## src/rtl/wb_pkg.sv

```systemverilog
// rtl/wb_pkg.sv - write-back source codes, sequencer state type and source classifiers
package wb_pkg;

    localparam logic [3:0] SRC_ALUOUT   = 4'd0;
    localparam logic [3:0] SRC_LOADSIZE = 4'd1;
    localparam logic [3:0] SRC_MEMDATA  = 4'd2;
    localparam logic [3:0] SRC_RD       = 4'd3;
    localparam logic [3:0] SRC_SE1_32   = 4'd4;
    localparam logic [3:0] SRC_CONST227 = 4'd5;
    localparam logic [3:0] SRC_REGB     = 4'd6;
    localparam logic [3:0] SRC_HI       = 4'd7;
    localparam logic [3:0] SRC_LO       = 4'd8;
    localparam logic [3:0] SRC_MAX      = 4'd8;

    typedef enum logic [1:0] {
        ST_IDLE     = 2'd0,
        ST_MEM_WAIT = 2'd1,
        ST_MD_WAIT  = 2'd2,
        ST_WRITE    = 2'd3
    } wb_state_t;

    function automatic logic is_mem_src(input logic [3:0] src);
        return (src == SRC_LOADSIZE) || (src == SRC_MEMDATA);
    endfunction

    function automatic logic is_md_src(input logic [3:0] src);
        return (src == SRC_HI) || (src == SRC_LO);
    endfunction

endpackage

```

## src/rtl/wb_wait_counter.sv

```systemverilog
// rtl/wb_wait_counter.sv - loadable down-counter with zero flag, stops at zero
module wb_wait_counter #(
    parameter int W = 4
) (
    input  logic         clk,
    input  logic         reset_n,
    input  logic         load,
    input  logic [W-1:0] load_val,
    input  logic         dec,
    output logic         zero
);

    logic [W-1:0] count;

    always_ff @(posedge clk or negedge reset_n) begin
        if (!reset_n) begin
            count <= '0;
        end else if (load) begin
            count <= load_val;
        end else if (dec && (count != '0)) begin
            count <= count - W'(1);
        end
    end

    assign zero = (count == '0);

endmodule

```

## src/rtl/wb_sequencer.sv

```systemverilog
// rtl/wb_sequencer.sv - write-back sequencer; WB_MD_TIMEOUT_EN adds a mult/div wait timeout
module wb_sequencer
    import wb_pkg::*;
#(
    parameter int MEM_LAT    = 2,
    parameter int MD_TIMEOUT = 40
) (
    input  logic       clk,
    input  logic       reset_n,
    input  logic       req_valid,
    input  logic [3:0] req_src,
    input  logic [4:0] req_rd,
    output logic       req_ready,
    input  logic       muldiv_done,
    input  logic       flush,
    output logic [3:0] memtoreg_sel,
    output logic       reg_write,
    output logic [4:0] wb_rd,
    output logic       wb_done,
    output logic       err
);

    if (MEM_LAT < 1 || MEM_LAT > 15) begin : g_bad_mem_lat
        $error("wb_sequencer: MEM_LAT out of range");
    end
    if (MD_TIMEOUT < 1 || MD_TIMEOUT > 255) begin : g_bad_md_timeout
        $error("wb_sequencer: MD_TIMEOUT out of range");
    end

    localparam logic [3:0] MEM_LOAD = 4'(MEM_LAT - 1);

    wb_state_t  state, state_next;
    logic [3:0] src_q;
    logic [4:0] rd_q;
    logic       err_q;
    logic       capture;
    logic       set_err;
    logic       mem_load, mem_dec, mem_zero;

    wb_wait_counter #(.W(4)) u_mem_cnt (
        .clk      (clk),
        .reset_n  (reset_n),
        .load     (mem_load),
        .load_val (MEM_LOAD),
        .dec      (mem_dec),
        .zero     (mem_zero)
    );

`ifdef WB_MD_TIMEOUT_EN
    localparam logic [7:0] MD_LOAD = 8'(MD_TIMEOUT - 1);
    logic md_load, md_dec, md_zero;

    wb_wait_counter #(.W(8)) u_md_cnt (
        .clk      (clk),
        .reset_n  (reset_n),
        .load     (md_load),
        .load_val (MD_LOAD),
        .dec      (md_dec),
        .zero     (md_zero)
    );
`endif

    always_ff @(posedge clk or negedge reset_n) begin
        if (!reset_n) begin
            state <= ST_IDLE;
            src_q <= '0;
            rd_q  <= '0;
            err_q <= 1'b0;
        end else begin
            state <= state_next;
            err_q <= set_err;
            if (capture) begin
                src_q <= req_src;
                rd_q  <= req_rd;
            end
        end
    end

    // flush outranks every other exit from the wait states
    always_comb begin
        state_next = state;
        capture    = 1'b0;
        set_err    = 1'b0;
        mem_load   = 1'b0;
        mem_dec    = 1'b0;
`ifdef WB_MD_TIMEOUT_EN
        md_load    = 1'b0;
        md_dec     = 1'b0;
`endif
        case (state)
            ST_IDLE: begin
                if (req_valid && !flush) begin
                    if (req_src > SRC_MAX) begin
                        set_err = 1'b1;
                    end else begin
                        capture = 1'b1;
                        if (is_mem_src(req_src)) begin
                            state_next = ST_MEM_WAIT;
                            mem_load   = 1'b1;
                        end else if (is_md_src(req_src)) begin
                            state_next = ST_MD_WAIT;
`ifdef WB_MD_TIMEOUT_EN
                            md_load    = 1'b1;
`endif
                        end else begin
                            state_next = ST_WRITE;
                        end
                    end
                end
            end
            ST_MEM_WAIT: begin
                if (flush) begin
                    state_next = ST_IDLE;
                end else if (mem_zero) begin
                    state_next = ST_WRITE;
                end else begin
                    mem_dec = 1'b1;
                end
            end
            ST_MD_WAIT: begin
                if (flush) begin
                    state_next = ST_IDLE;
                end else if (muldiv_done) begin
                    state_next = ST_WRITE;
`ifdef WB_MD_TIMEOUT_EN
                end else if (md_zero) begin
                    state_next = ST_IDLE;
                    set_err    = 1'b1;
                end else begin
                    md_dec = 1'b1;
`endif
                end
            end
            ST_WRITE: begin
                state_next = ST_IDLE;
            end
            default: begin
                state_next = ST_IDLE;
            end
        endcase
    end

    assign req_ready    = (state == ST_IDLE) && !flush;
    assign memtoreg_sel = (state == ST_IDLE) ? 4'd0 : src_q;
    assign wb_rd        = (state == ST_IDLE) ? 5'd0 : rd_q;
    assign wb_done      = (state == ST_WRITE);
    assign reg_write    = (state == ST_WRITE) && (rd_q != 5'd0);
    assign err          = err_q;

endmodule

```

## config.mk

```make
export PLATFORM = ihp-sg13g2
export DESIGN_NAME = wb_sequencer
export DESIGN_NICKNAME = d
export VERILOG_FILES = /design/src/rtl/wb_pkg.sv /design/src/rtl/wb_wait_counter.sv /design/src/rtl/wb_sequencer.sv
export SDC_FILE = /design/constraint.sdc
export NUM_CORES = 1
export LEC_CHECK = 0
export BUFFER_PORTS_ARGS = -buffer_cell sg13g2_buf_2
export CORE_MARGIN = 18
export CORE_UTILIZATION = 35
export CTS_CLUSTER_SIZE = 7
export DETAILED_ROUTE_END_ITERATION = 10
export SYNTH_ARGS = -nofsm -noshare
export SYNTH_HDL_FRONTEND = slang
export SYNTH_SLANG_ARGS = --single-unit
```

## constraint.sdc

```tcl
create_clock -name clk -period 1 [get_ports clk]
set_clock_uncertainty 0.15 [all_clocks]
set_input_delay 0.05 -clock clk [delete_from_list [all_inputs] [get_ports clk]]
set_output_delay 0.05 -clock clk [all_outputs]
set_load 0.05 [all_outputs]
```

## ihp-sg13g2_excerpts/config.mk

```make
# Excerpt of ihp-sg13g2/config.mk
# The design's config.mk overrides what is set with ?=.
export DONT_USE_CELLS += \
sg13g2_lgcp_1 \
sg13g2_sighold \
sg13g2_slgcp_1 \
sg13g2_dfrbp_2
export IO_PLACER_V ?= Metal2
export IO_PLACER_H ?= Metal3
export CORE_MARGIN ?= 17.5
export PLACE_DENSITY ?= 0.65
export MIN_ROUTING_LAYER    ?= Metal2
export MAX_ROUTING_LAYER    ?= Metal5
```

## ihp-sg13g2_excerpts/tech.lef

```lef
# Excerpt of ihp-sg13g2/lef/sg13g2_tech.lef
LAYER Metal1
  TYPE ROUTING ;
  DIRECTION HORIZONTAL ;
  PITCH 0.42 ;
  WIDTH 0.16 ;
END Metal1
LAYER Metal2
  TYPE ROUTING ;
  DIRECTION VERTICAL ;
  PITCH 0.48 ;
  WIDTH 0.20 ;
END Metal2
LAYER Metal3
  TYPE ROUTING ;
  DIRECTION HORIZONTAL ;
  PITCH 0.42 ;
  WIDTH 0.20 ;
END Metal3
LAYER Metal4
  TYPE ROUTING ;
  DIRECTION VERTICAL ;
  PITCH 0.48 ;
  WIDTH 0.20 ;
END Metal4
LAYER Metal5
  TYPE ROUTING ;
  DIRECTION HORIZONTAL ;
  PITCH 0.42 ;
  WIDTH 0.20 ;
END Metal5
# Excerpt of ihp-sg13g2/lef/sg13g2_stdcell.lef
SITE CoreSite
  CLASS CORE ;
  SIZE 0.48 BY 3.78 ;
END CoreSite
```

## ihp-sg13g2_excerpts/setRC.tcl

```tcl
# Excerpt of ihp-sg13g2/setRC.tcl
# Resistance in kohm and capacitance in pF, per um of wire. Final timing uses extracted values instead.
set_layer_rc -layer Metal2 -resistance 2.53519E-03 -capacitance 1.69121E-04
set_layer_rc -layer Metal3 -resistance 1.54329E-03 -capacitance 1.82832E-04
set_layer_rc -layer Metal4 -resistance 6.31424E-04 -capacitance 1.66454E-04
set_layer_rc -layer Metal5 -resistance 6.84051E-04 -capacitance 8.57431E-05
set_wire_rc -signal -resistance 2.07259E-03 -capacitance 1.73072E-04
set_wire_rc -clock -resistance 2.48603E-03 -capacitance 1.44812E-04
```

## ihp-sg13g2_excerpts/cells.lib

```liberty
/* Parts of the Liberty data used for synthesis and timing (excerpt, values as in the source).
   Cells: for some kinds of gate, the type with the most total area after synthesis of run 1. It
   also covers part of the worst setup path after synthesis of run 1. Some of that path's arcs have
   their delay table, with only the index points near the path's slews and loads. Where several
   tables fit an arc's edges, the slowest sets its delay; tables that set no delay on this path are
   left out. Everything else is left out. */
/* ihp-sg13g2/lib/sg13g2_stdcell_typ_1p20V_25C.lib */
library (sg13g2_stdcell_typ_1p20V_25C) {
  delay_model : table_lookup;
  capacitive_load_unit (1,pf);
  leakage_power_unit : "1pW";
  time_unit : "1ns";
  voltage_unit : "1V";
  nom_temperature : 25;
  nom_voltage : 1.2;
  operating_conditions (sg13g2_stdcell_typ_1p20V_25C) {
    process : 1;
    temperature : 25;
    voltage : 1.2;
  }
  lu_table_template (TIMING_DELAY_7x7ds1) {
    variable_1 : input_net_transition;
    variable_2 : total_output_net_capacitance;
  }
  cell (sg13g2_buf_8) {
    area : 23.5872;
    pin (X) {
      direction : "output";
      function : "A";
      max_capacitance : 2.4;
      timing () {
        related_pin : "A";
        timing_sense : positive_unate;
        timing_type : combinational;
        cell_rise (TIMING_DELAY_7x7ds1) {
          index_1 ("0.0186, 0.0966");
          index_2 ("0.001, 0.1872, 0.312");
          values ( \
            "0.0558704, 0.128711, 0.172578", \
            "0.0936785, 0.167695, 0.211413" \
          );
        }
      }
    }
    pin (A) {
      direction : "input";
      capacitance : 0.00856578;
    }
  }
  cell (sg13g2_dfrbpq_1) {
    area : 48.9888;
    cell_leakage_power : 510.516;
    pin (Q) {
      direction : "output";
      function : "IQ";
      max_capacitance : 0.3;
      timing () {
        related_pin : "CLK";
        timing_sense : non_unate;
        timing_type : rising_edge;
        cell_fall (TIMING_DELAY_7x7ds1) {
          index_1 ("0.0186, 0.0966");
          index_2 ("0.001, 0.0234");
          values ( \
            "0.154285, 0.209118", \
            "0.191894, 0.246853" \
          );
        }
      }
    }
    pin (CLK) {
      direction : "input";
      capacitance : 0.00276968;
    }
    pin (D) {
      direction : "input";
      capacitance : 0.00141962;
    }
    pin (RESET_B) {
      direction : "input";
      capacitance : 0.00508666;
    }
    ff (IQ,IQN) {
      clear : "RESET_B'";
      clocked_on : "CLK";
      next_state : "D";
    }
  }
  cell (sg13g2_mux2_1) {
    area : 18.144;
    cell_leakage_power : 246.339;
    pin (X) {
      direction : "output";
      function : "(!S*A0)+(S*A1)";
      max_capacitance : 0.3;
      timing () {
        related_pin : "S";
        timing_sense : negative_unate;
        timing_type : combinational;
        when : "(A0 * !A1)";
        cell_fall (TIMING_DELAY_7x7ds1) {
          index_1 ("0.0186, 0.0966");
          index_2 ("0.001, 0.0234");
          values ( \
            "0.138607, 0.204684", \
            "0.171992, 0.237997" \
          );
        }
      }
    }
    pin (A0) {
      direction : "input";
      capacitance : 0.00278055;
    }
    pin (A1) {
      direction : "input";
      capacitance : 0.00288461;
    }
    pin (S) {
      direction : "input";
      capacitance : 0.00505031;
    }
  }
  cell (sg13g2_nand2_2) {
    area : 10.8864;
    pin (Y) {
      direction : "output";
      function : "!(A*B)";
      max_capacitance : 0.6;
      timing () {
        related_pin : "B";
        timing_sense : negative_unate;
        timing_type : combinational;
        cell_fall (TIMING_DELAY_7x7ds1) {
          index_1 ("0.174, 0.3294, 0.6408, 1.263");
          index_2 ("0.001, 0.0468");
          values ( \
            "0.0707263, 0.201703", \
            "0.0874377, 0.253501", \
            "0.109149, 0.33448", \
            "0.141235, 0.454795" \
          );
        }
      }
    }
    pin (A) {
      direction : "input";
      capacitance : 0.00559162;
    }
    pin (B) {
      direction : "input";
      capacitance : 0.00571313;
    }
  }
  cell (sg13g2_nand2b_2) {
    area : 14.5152;
    cell_leakage_power : 207.93;
    pin (Y) {
      direction : "output";
      function : "!(!A_N*B)";
      max_capacitance : 0.6;
    }
    pin (A_N) {
      direction : "input";
      capacitance : 0.00219968;
    }
    pin (B) {
      direction : "input";
      capacitance : 0.00561566;
    }
  }
  cell (sg13g2_nor2b_1) {
    area : 9.072;
    cell_leakage_power : 130.258;
    pin (Y) {
      direction : "output";
      function : "!(A+!B_N)";
      max_capacitance : 0.3;
    }
    pin (A) {
      direction : "input";
      capacitance : 0.00292348;
    }
    pin (B_N) {
      direction : "input";
      capacitance : 0.00226593;
    }
  }
  cell (sg13g2_nor2b_2) {
    area : 12.7008;
    pin (Y) {
      direction : "output";
      function : "!(A+!B_N)";
      max_capacitance : 0.6;
      timing () {
        related_pin : "A";
        timing_sense : negative_unate;
        timing_type : combinational;
        cell_rise (TIMING_DELAY_7x7ds1) {
          index_1 ("0.0186, 0.0966, 0.174, 0.3294");
          index_2 ("0.001, 0.0468");
          values ( \
            "0.0307219, 0.166918", \
            "0.0513053, 0.202243", \
            "0.0617032, 0.235822", \
            "0.0761514, 0.293664" \
          );
        }
      }
    }
    pin (A) {
      direction : "input";
      capacitance : 0.00567165;
    }
    pin (B_N) {
      direction : "input";
      capacitance : 0.00268047;
    }
  }
  cell (sg13g2_nor3_2) {
    area : 16.3296;
    pin (Y) {
      direction : "output";
      function : "!(A+B+C)";
      max_capacitance : 0.6;
      timing () {
        related_pin : "B";
        timing_sense : negative_unate;
        timing_type : combinational;
        cell_rise (TIMING_DELAY_7x7ds1) {
          index_1 ("0.0186, 0.0966");
          index_2 ("0.0468, 0.078");
          values ( \
            "0.269395, 0.406645", \
            "0.298488, 0.43628" \
          );
        }
      }
    }
    pin (A) {
      direction : "input";
      capacitance : 0.00575969;
    }
    pin (B) {
      direction : "input";
      capacitance : 0.0057518;
    }
    pin (C) {
      direction : "input";
      capacitance : 0.00557185;
    }
  }
}
```

* The excerpt's cells in the synthesized netlist of run 1
Cells by type:
- dfrbpq_1 | number 16, area of all instances 783.8 um^2
- mux2_1 | number 10, area of all instances 181.4 um^2
- nor2b_1 | number 11, area of all instances 99.8 um^2
- nand2b_2 | number 3, area of all instances 43.5 um^2
- nor3_2 | number 2, area of all instances 32.7 um^2
- buf_8 | number 1, area of all instances 23.6 um^2
- nor2b_2 | number 1, area of all instances 12.7 um^2
- nand2_2 | number 1, area of all instances 10.9 um^2
- other types (16) | number 31, area of all instances 312.0 um^2
- total | number 76, area of all instances 1500.5 um^2

* Worst setup path after synthesis of run 1, arc by arc
OpenSTA, ideal clock, no wires.
Launch: path type register to register, clock arrival at the launching flip-flop 0.0000 ns
Arc by arc:
- dfrbpq_1 | timing arc CLK to Q, edges rise to fall, slew at the input 0.0000 ns, load 0.0194 pF, cell delay 0.1905 ns
- nor3_2 | timing arc B to Y, edges fall to rise, slew at the input 0.0674 ns, load 0.0560 pF, cell delay 0.3280 ns
- nand2_2 | timing arc B to Y, edges rise to fall, slew at the input 0.3771 ns, load 0.0158 pF, cell delay 0.1474 ns
- nor2b_2 | timing arc A to Y, edges fall to rise, slew at the input 0.1006 ns, load 0.0087 pF, cell delay 0.0774 ns
- buf_8 | timing arc A to X, edges rise to rise, slew at the input 0.0677 ns, load 0.0357 pF, cell delay 0.0934 ns
- mux2_1 | timing arc S to X, edges rise to fall, slew at the input 0.0332 ns, load 0.0014 pF, cell delay 0.1461 ns
At the end point: arrival time 0.9828 ns, required time 0.7283 ns, setup slack -0.2545 ns

==> results of run 1 <==
area by class of cell:
class	instances	share of cell area, %
repair buffers	56	32.5
multi-input cells	57	31.4
flip-flops and latches	16	32.9
clock buffers	8	2.78
inverters	2	0.451
sequential cells by signal, indices dropped and copies added (netlist names):
name / cells
state: 2
src_q: 4
u_mem_cnt.count: 4
rd_q: 5
err: 1
power groups by stage:
stage                     Sequential [mW]  Clock, mW  Combinational, mW
final                                1.28      0.280               1.24
after global routing                 1.30      0.318               1.30
after CTS                            1.27      0.286               1.06
after detailed placement             1.26          0              0.816
after global placement               1.26          0              0.799
after floorplan                      1.26          0              0.565
metrics by stage:
step / hold slack (ns) / power, mW / std cells / TNS [ns]
2_1_floorplan: -0.00763 / 1.82 / 76 / -2.70
3_3_place_gp: 0.0834 / 2.06 / 114 / 0
3_5_place_dp: 0.0831 / 2.08 / 114 / -0.00725
4_1_cts: -0.0463 / 2.61 / 134 / -0.250
5_1_grt: -0.0341 / 2.92 / 139 / -1.38
6_report: -0.0248 / 2.80 / 139 / -0.344
routing by layer:
| metal | GRT usage [%] | vias to the layer above | part of all wire [%] |
|---|---|---|---|
| Metal1 | - | 399 | - |
| Metal2 | 12.4 | 310 | 65 |
| Metal3 | 6.19 | 0 | 35 |
| Metal4 | 0 | 0 | 0 |
| Metal5 | 0 | - | 0 |
worst max-delay path, cell delays in order:
cell           delay (ns)
buf_2                0.05
dlygate4sd3_1        0.42
nand2b_2             0.07
nor2b_2              0.12
buf_8                0.10
mux2_1               0.16
cells by family after synthesis:
family	synth area share, %
simple gates	28.4
flops	52.2
mux	12.1
compound gates	3.99
buf+inv	2.30
xor+xnor	0.967
placed cells by master, fill, tap and decap left out:
cell / netlist / layout
nor2_2: 0 / 3
and2_1: 4 / 4
nor4_2: 2 / 4
nor3_2: 2 / 3
nand2b_1: 2 / 1
dfrbpq_2: 0 / 5
dlygate4sd3_1: 0 / 11
inv_1: 2 / 2
nor2b_1: 11 / 3
nand2b_2: 3 / 4
nand2_2: 1 / 1
mux2_1: 10 / 10
buf_8: 1 / 15
and3_1: 1 / 1
a21oi_1: 2 / 2
buf_2: 0 / 23
buf_1: 0 / 15
a22oi_1: 1 / 1
o21ai_1: 2 / 2
or3_1: 2 / 2
nor2_1: 5 / 2
a21o_1: 1 / 1
xnor2_1: 1 / 1
nor2b_2: 1 / 9
nand2_1: 2 / 2
dfrbpq_1: 16 / 11
nand3_1: 1 / 1
worst paths after layout:
kind	endpoint	start	slack [ns]	cells past startpoint
setup / recovery	rd_q[3]$_DFFE_PN0P_	req_src[3]	-0.05	6
hold / removal	err$_DFF_PN0_	flush	-0.02	4
setup reg to reg	rd_q[3]$_DFFE_PN0P_	state[1]$_DFFE_PN0P_	-0.04	5
hold reg to reg	u_mem_cnt.count[3]$_DFFE_PN0P_	u_mem_cnt.count[3]$_DFFE_PN0P_	0.16	1
max in group asynchronous	src_q[1]$_DFFE_PN0P_	reset_n	0.18	3
min in group asynchronous	src_q[3]$_DFFE_PN0P_	reset_n	0.29	2
repair_timing:
action / 4_1_cts / 5_1_grt
setup buffers: 1 / 5
endpoints found under the hold margin: 14 / 1
resized for setup: 30 / 20
setup endpoints to repair: 17 / 25
pin swaps: 0 / 4
==> out/results.tsv, run 1 <==
stage	metric	value	unit
status	status	complete, but fails checks	
status	failing checks	negative hold slack, negative setup slack	
yosys	Post-Syn Area per Cell	19.7	um^2
clock_tree	CTS clk-pin slew, worst paths	0.05	ns
yosys	top post-synthesis cells by count	dfrbpq_1, nor2b_1, mux2_1	
cells_and_area	register area	793	um^2
die	Horiz. Die Dim	101	um
cells_and_area	# diodes	0	
cells_and_area	area of the multi-input gates	757	um^2
sta	Final Max Slew Viols	0	
route	final wirelength	3320	um
power_and_ir_drop	Pleak	132	nW
cells_and_area	fillers	221	
clock_tree	clock latency on the worst-skew pair	0.18	ns
die	Die Footprint	10300	um^2
yosys	Synth Instances	76	
die	# IOs	27	
sta	unrepaired setup endpoints after global routing	true	
cells_and_area	post-route cell area	2410	um^2
placement	gpl congestion	0.500	
yosys	Synth warnings	1	
die	core box area	4160	um^2
route	Avg WL per Cell	23.8	um
clock_tree	Longest Clk Path Bufs	2	
route	Metal3 Wirelength	1170	um
die	TAP cells	0	
placement	DP HPWL	2330	um
clock_tree	CTS tree	built	
power_and_ir_drop	Int Pwr	2.01	mW
global_routing	first-pass GRT wire length	4860	um
sta	max-fanout violation count	0	
route	DR vias/cell	5.10	
setup_path	critical path fanouts, max	7	
cells_and_area	share of layout cells above drive strength 1	48.2	%
cells_and_area	post-layout net count	152	
power_and_ir_drop	Cell Pwr Density	1160	nW/um^2
sta	Setup WS post-layout	-0.0476	ns
route	Metal4 routed wirelength	0	um
sta	Hold Slack	-0.0248	ns
sta	Tcrit/Tclk final	105	%
sta	worst slew pin tran	0.181	ns
yosys	largest area contributor in the netlist	dfrbpq_1	
clock_tree	Hold Buf Count CTS	11	
power_and_ir_drop	maximum vdd drop	0.00635	V
route	wire length on Metal2	2140	um
route	Initial DRC Count	25	
route	TritonRoute pass-1 iters	4	
sta	Max Freq	0.955	GHz
worst_hold_path	Hold/Removal Path Class	in -> reg	
route	ANT nets after route	0	
yosys	synth unique cells	24	
clock_tree	clk root buf	buf_2	
cells_and_area	final core utilization	57.9	%
die	initial core utilization	36.0	%
global_routing	remaining global-route overflow	0	
global_routing	GRT Total Usage	4.44	%
power_and_ir_drop	Gate power share	44.3	%
yosys	Synth Net Count	90	
yosys	most common cell in the netlist	dfrbpq_1	
cells_and_area	Area Overhead vs Synth	60.7	%
placement	Port Buffer Count	26	
clock_tree	H-tree level count	2	
route	DRC Markers	0	
sta	Setup-failing EPs final	17	
global_routing	initial antenna violation count	0	
setup_path	CP Launch Type	input pin	
yosys	Seq/Total Area, Yosys	52.2	%
setup_path	Req. time, crit path	0.92	ns
yosys	Seq cells post-synth	16	
die	die outline height	101	um
setup_path	crit path kind	in -> reg	
setup_path	critical path arrival	0.97	ns
placement	Setup WS pre-CTS	-0.00665	ns
sta	fin crit period	1.05	ns
power_and_ir_drop	switch share	28.2	%
setup_path	CP Capture Type	flop	
job	maxcap violations	0	
die	# rows	17	
global_routing	number of global-route vias before repair	743	
power_and_ir_drop	Net Sw Power	788	uW
route	Vias	709	
power_and_ir_drop	Seq pwr share	45.7	%
clock_tree	CTS Buf Count	5	
global_routing	largest net degree at the start of global routing	8	
yosys	Synth top area share	52.2	%
yosys	Synth Flop Type	dfrbpq_1	
clock_tree	Num Clock Sinks	16	
yosys	Post-Syn Area	1500	um^2
power_and_ir_drop	clock share of power	10.0	%
yosys	top cells by area, synth	dfrbpq_1, mux2_1, nor2b_1	
placement	Area after DPL	1830	um^2
sta	relative slew slack	92.8	%
sta	Fin. Hold Viols	1	
Power figures use the tool's default switching activity.
==> run 2, diff against run 1 <==
Settings changed: CORE_MARGIN 18 to 25.
Clock period 1 ns to 1.3 ns, I/O delays scaled along.
==> run 2 against run 1 <==
Net effect: the flow now finishes without violations; sequential share of layout area up 6.3 points; routed wire length down 9.6%; sequential cell count unchanged.
==> out/results.tsv, run 2 (synthesis results as in run 1) <==
stage	metric	value	unit
clock_tree	CTS clk-pin slew, worst paths	0.05	ns
die	Horiz. Die Dim	115	um
global_routing	first-pass GRT wire length	4600	um
cells_and_area	most frequent cells in the layout	buf_2, dfrbpq_1, dlygate4sd3_1	
setup_path	CP Capture Type	flop	
worst_hold_path	Hold Path Cell Cnt	4	
cells_and_area	# diodes	0	
die	# IOs	27	
sta	worst slew pin tran	0.233	ns
power_and_ir_drop	Cell Pwr Density	877	nW/um^2
cells_and_area	Largest regs	rd_q x5, src_q x4, u_mem_cnt.count x4	
status	status	finished clean	
global_routing	number of global-route vias before repair	728	
route	DRC Markers	0	
route	Metal4 routed wirelength	2	um
setup_path	crit-path cells	dlygate4sd3_1, buf_2, nor3_2, nand2b_2, nor2_1, dlygate4sd3_1	
setup_path	slowest CP cell	dlygate4sd3_1	
setup_path	Register-to-Register Path Depth	4	
cells_and_area	Layout Cells excl Fill	122	
route	final wirelength	3000	um
cells_and_area	largest reg by FF count	rd_q	
placement	DP HPWL	2410	um
placement	Port Buffer Count	26	
clock_tree	CTS Buf Count	5	
setup_path	critical path fanouts, max	4	
die	die outline height	115	um
setup_path	most used cell, CP	dlygate4sd3_1	
setup_path	Top delay family on crit path	buffers and inverters	
route	uppermost routed layer	Metal4	
power_and_ir_drop	Total Power	1.75	mW
cells_and_area	post-layout net count	138	
clock_tree	CTS tree	built	
die	TAP cells	0	
route	Initial DRC Count	44	
sta	max-fanout violation count	0	
job	maxcap violations	0	
setup_path	Worst path max stage delay	0.37	ns
cells_and_area	final core utilization	51.0	%
setup_path	CP Buf/Inv Count	3	
power_and_ir_drop	maximum vdd drop	0.00456	V
route	TritonRoute pass-1 iters	4	
sta	Final Max Slew Viols	0	
setup_path	crit path kind	in -> reg	
sta	Max Freq	0.820	GHz
global_routing	GRT Total Usage	3.11	%
sta	Fin. Hold Viols	0	
clock_tree	clock latency on the worst-skew pair	0.18	ns
worst_hold_path	Hold/Removal Path Class	in -> reg	
setup_path	critical path arrival	1.13	ns
setup_path	critical path startpoint	req_src[2]	
sta	Setup-failing EPs final	0	
setup_path	CP Launch Type	input pin	
setup_path	Req. time, crit path	1.21	ns
sta	relative slew slack	90.7	%
power_and_ir_drop	Pleak	132	nW
global_routing	largest net degree at the start of global routing	9	
die	# rows	16	
worst_hold_path	min-delay src	req_valid	
route	ANT nets after route	0	
route	Metal3 Wirelength	1200	um
sta	Tcrit/Tclk final	93.9	%
cells_and_area	max reg flops	5	
sta	Hold Slack	0.00458	ns
cells_and_area	share of layout cells above drive strength 1	33.6	%
clock_tree	clk root buf	buf_2	
sta	unrepaired setup endpoints after global routing	false	
setup_path	RR Startpoint	state[0]$_DFFE_PN0P_	
cells_and_area	commonest non-fill, non-tap cell in the layout	buf_2	
setup_path	WP depth	6	
route	Vias	675	
die	core box area	3920	um^2
placement	Cells after DPL	104	
sta	final setup TNS	0	ns
cells_and_area	Area Overhead vs Synth	33.3	%
clock_tree	Num Clock Sinks	16	
sta	fin crit period	1.22	ns
route	wire length on Metal2	1790	um
route	DR vias/cell	5.53	
route	Avg WL per Cell	24.6	um
clock_tree	Longest Clk Path Bufs	2	
global_routing	remaining global-route overflow	0	
clock_tree	H-tree level count	2	
placement	gpl congestion	0.462	
die	initial core utilization	38.3	%
global_routing	initial antenna violation count	0	
die	Die Footprint	13300	um^2
## run 2: worst min-delay path: stages
cell and delay (ns):
buf_2 0.06, nand2_2 0.05, nor2_1 0.05, a21oi_1 0.04
## run 2: final cells by class
type	count	area, um^2
Inverter	2	10.9
Multi-Input combinational cell	57	682
Sequential cell	16	784
Timing Repair Buffer	42	477
Clock buffer	5	45.4
Fill cell	236	1920
## run 2: final timing paths
path	to	slack (ns)
hold reg to reg	u_mem_cnt.count[3]$_DFFE_PN0P_	0.15
hold / removal	src_q[3]$_DFFE_PN0P_	0.005
setup / recovery	err$_DFF_PN0_	0.08
setup reg to reg	err$_DFF_PN0_	0.12
min in group asynchronous	src_q[2]$_DFFE_PN0P_	0.30
max in group asynchronous	rd_q[0]$_DFFE_PN0P_	0.42
## run 2: routing by layer
metal	track usage [%]	up-vias
Metal5	0	-
Metal1	-	366
Metal2	8.27	307
Metal3	4.61	2
Metal4	0	0
## run 2: timing repair
action / 4_1_cts / 5_1_grt
hold buffers: 12 / 0
endpoints found under the hold margin: 15 / 0
gates resized for setup: 0 / 0
setup endpoints to repair: 0 / 1
setup buffers: 0 / 1
## run 2: stage by stage
| step | worst slack, ns | instance area, um^2 |
|---|---|---|
| after floorplan | 0.0455 | 1500 |
| after global placement | 0.221 | 1730 |
| after detailed placement | 0.166 | 1730 |
| after CTS | 0.0623 | 1980 |
| after global routing | 0.0351 | 2000 |
| final | 0.0798 | 2000 |
## run 2: power breakdown
| part | switching, mW | internal (mW) |
|---|---|---|
| Sequential | 0.0829 | 0.894 |
| Combinational | 0.323 | 0.274 |
| Clock | 0.103 | 0.0760 |
| Total | 0.510 | 1.24 |
==> run 3, diff against run 2 <==
Settings changed: BUFFER_PORTS_ARGS -buffer_cell sg13g2_buf_2 to default, DONT_BUFFER_PORTS from default to 1, GPL_TIMING_DRIVEN from default to 0.
==> run 3 against run 2 <==
Net effect: the flow now finishes with violations (negative setup slack); sequential cell count unchanged; worst setup slack worse by 0.11 ns; fmax down 8.4%; non-clock buffer count down 18; largest cell class unchanged; worst hold slack better by 0.013 ns; cell count down 15%; sequential share of layout area up 2.7 points; via count down 7.6%; clock-buffer cell count unchanged; highest routed layer unchanged; global-route usage up 0.14 points; first-iteration DRC count unchanged; die area unchanged.
==> out/results.tsv, run 3 (synthesis results as in run 1) <==
stage	metric	value	unit
die	initial core utilization	38.3	%
power_and_ir_drop	Cell Pwr Density	927	nW/um^2
die	TAP cells	0	
setup_path	critical path arrival	1.24	ns
placement	DP HPWL	2220	um
clock_tree	clk root buf	buf_2	
setup_path	CP Launch Type	flop	
cells_and_area	Largest regs	rd_q x5, src_q x4, u_mem_cnt.count x4	
route	Avg WL per Cell	30.4	um
die	Die Footprint	13300	um^2
cells_and_area	share of layout cells above drive strength 1	26.0	%
die	# rows	16	
sta	Max Freq	0.750	GHz
route	final wirelength	3170	um
cells_and_area	max reg flops	5	
sta	Fin. Hold Viols	0	
route	Vias	624	
placement	Port Buffer Count	0	
global_routing	remaining global-route overflow	0	
setup_path	crit-path cells	nor3_2, nand2_2, nor2b_2, buf_8, mux2_1	
sta	Setup WS post-layout	-0.0327	ns
setup_path	crit path kind	reg -> reg	
die	core box area	3920	um^2
worst_hold_path	Hold/Removal Path Class	in -> reg	
placement	Area after DPL	1510	um^2
setup_path	CP Capture Type	flop	
die	die outline height	115	um
status	failing checks	negative setup slack	
global_routing	largest net degree at the start of global routing	17	
job	maxcap violations	0	
die	# IOs	27	
global_routing	GRT Total Usage	3.25	%
route	ANT nets after route	0	
clock_tree	CTS tree	built	
power_and_ir_drop	maximum vdd drop	0.00792	V
sta	max-fanout violation count	0	
clock_tree	CTS Buf Count	5	
clock_tree	clock latency on the worst-skew pair	0.18	ns
route	DRC Markers	0	
setup_path	Worst path max stage delay	0.35	ns
route	Initial DRC Count	44	
setup_path	R2R setup slack	-0.03	ns
global_routing	number of global-route vias before repair	644	
sta	worst slew pin tran	0.453	ns
cells_and_area	most frequent cells in the layout	dfrbpq_1, dlygate4sd3_1, mux2_1	
setup_path	Req. time, crit path	1.21	ns
clock_tree	Longest Clk Path Bufs	2	
sta	Setup-failing EPs final	10	
power_and_ir_drop	Pleak	139	nW
clock_tree	H-tree level count	2	
cells_and_area	Area Overhead vs Synth	25.3	%
cells_and_area	largest reg by FF count	rd_q	
route	TritonRoute pass-1 iters	4	
cells_and_area	post-route cell area	1880	um^2
route	DR vias/cell	6.00	
clock_tree	Num Clock Sinks	16	
global_routing	initial antenna violation count	0	
status	status	complete, but fails checks	
placement	Setup WS pre-CTS	-0.0897	ns
sta	Final Max Slew Viols	0	
die	Horiz. Die Dim	115	um
sta	unrepaired setup endpoints after global routing	true	
placement	gpl congestion	0.470	
clock_tree	CTS clk-pin slew, worst paths	0.05	ns
global_routing	first-pass GRT wire length	4650	um
sta	fin crit period	1.33	ns
setup_path	critical path fanouts, max	7	
sta	final setup TNS	-0.233	ns
cells_and_area	post-layout net count	120	
setup_path	slowest CP cell	nor3_2	
sta	Tcrit/Tclk final	103	%
cells_and_area	# diodes	0	
sta	relative slew slack	81.9	%
[run 3: routing by layer]
layer	wire, um	vias up	track usage, %
Metal5	0	-	0
Metal4	29	0	0
Metal3	1250	8	4.53
Metal2	1890	284	9.01
Metal1	-	332	-
[run 3: repair_timing]
action	in CTS	in global routing
pin swaps	2	6
gates resized for setup	2	9
endpoints found under the setup margin	13	24
setup buffers	3	3
hold buffers	13	1
hold endpoints to repair	31	1
[run 3: cell type report]
type,instances,area (um^2)
fillers,232,2040
flip-flops and latches,16,787
multi-input cells,57,717
repair buffers,23,296
clock buffers,5,45.4
plain buffers,1,23.6
inverters,2,10.9
[run 3: path summary, 6_finish.rpt]
path | start | end | cells past startpoint
setup / recovery | state[1]$_DFFE_PN0P_ | rd_q[3]$_DFFE_PN0P_ | 5
hold / removal | req_src[0] | src_q[3]$_DFFE_PN0P_ | 4
setup reg to reg | state[1]$_DFFE_PN0P_ | rd_q[3]$_DFFE_PN0P_ | 5
hold reg to reg | u_mem_cnt.count[3]$_DFFE_PN0P_ | u_mem_cnt.count[3]$_DFFE_PN0P_ | 1
max in group asynchronous | reset_n | rd_q[0]$_DFFE_PN0P_ | 3
min in group asynchronous | reset_n | u_mem_cnt.count[3]$_DFFE_PN0P_ | 1
[run 3: stage by stage]
| step | hold WS, ns | total power, mW | cells | util, % |
|---|---|---|---|---|
| after floorplan | 0.00737 | 1.40 | 76 | - |
| after global placement | 0.0202 | 1.46 | 76 | 38.3 |
| after detailed placement | 0.0198 | 1.48 | 77 | 38.5 |
| after CTS | -0.133 | 1.70 | 98 | 45.7 |
| after global routing | 0.0165 | 1.83 | 104 | 48.0 |
| final | 0.0180 | 1.74 | 104 | 48.0 |
[run 3: worst max-delay path, delay by kind of cell (launching register included)]
kind	cells	cell delay [ns]
flip-flops	1	0.20
multiplexers	1	0.16
buffers and inverters	1	0.10
AND/OR/NAND/NOR	3	0.61
[run 3: report_power, final]
part | switching (mW) | internal [mW]
Clock | 0.107 | 0.0761
Sequential | 0.0844 | 0.896
Combinational | 0.331 | 0.248
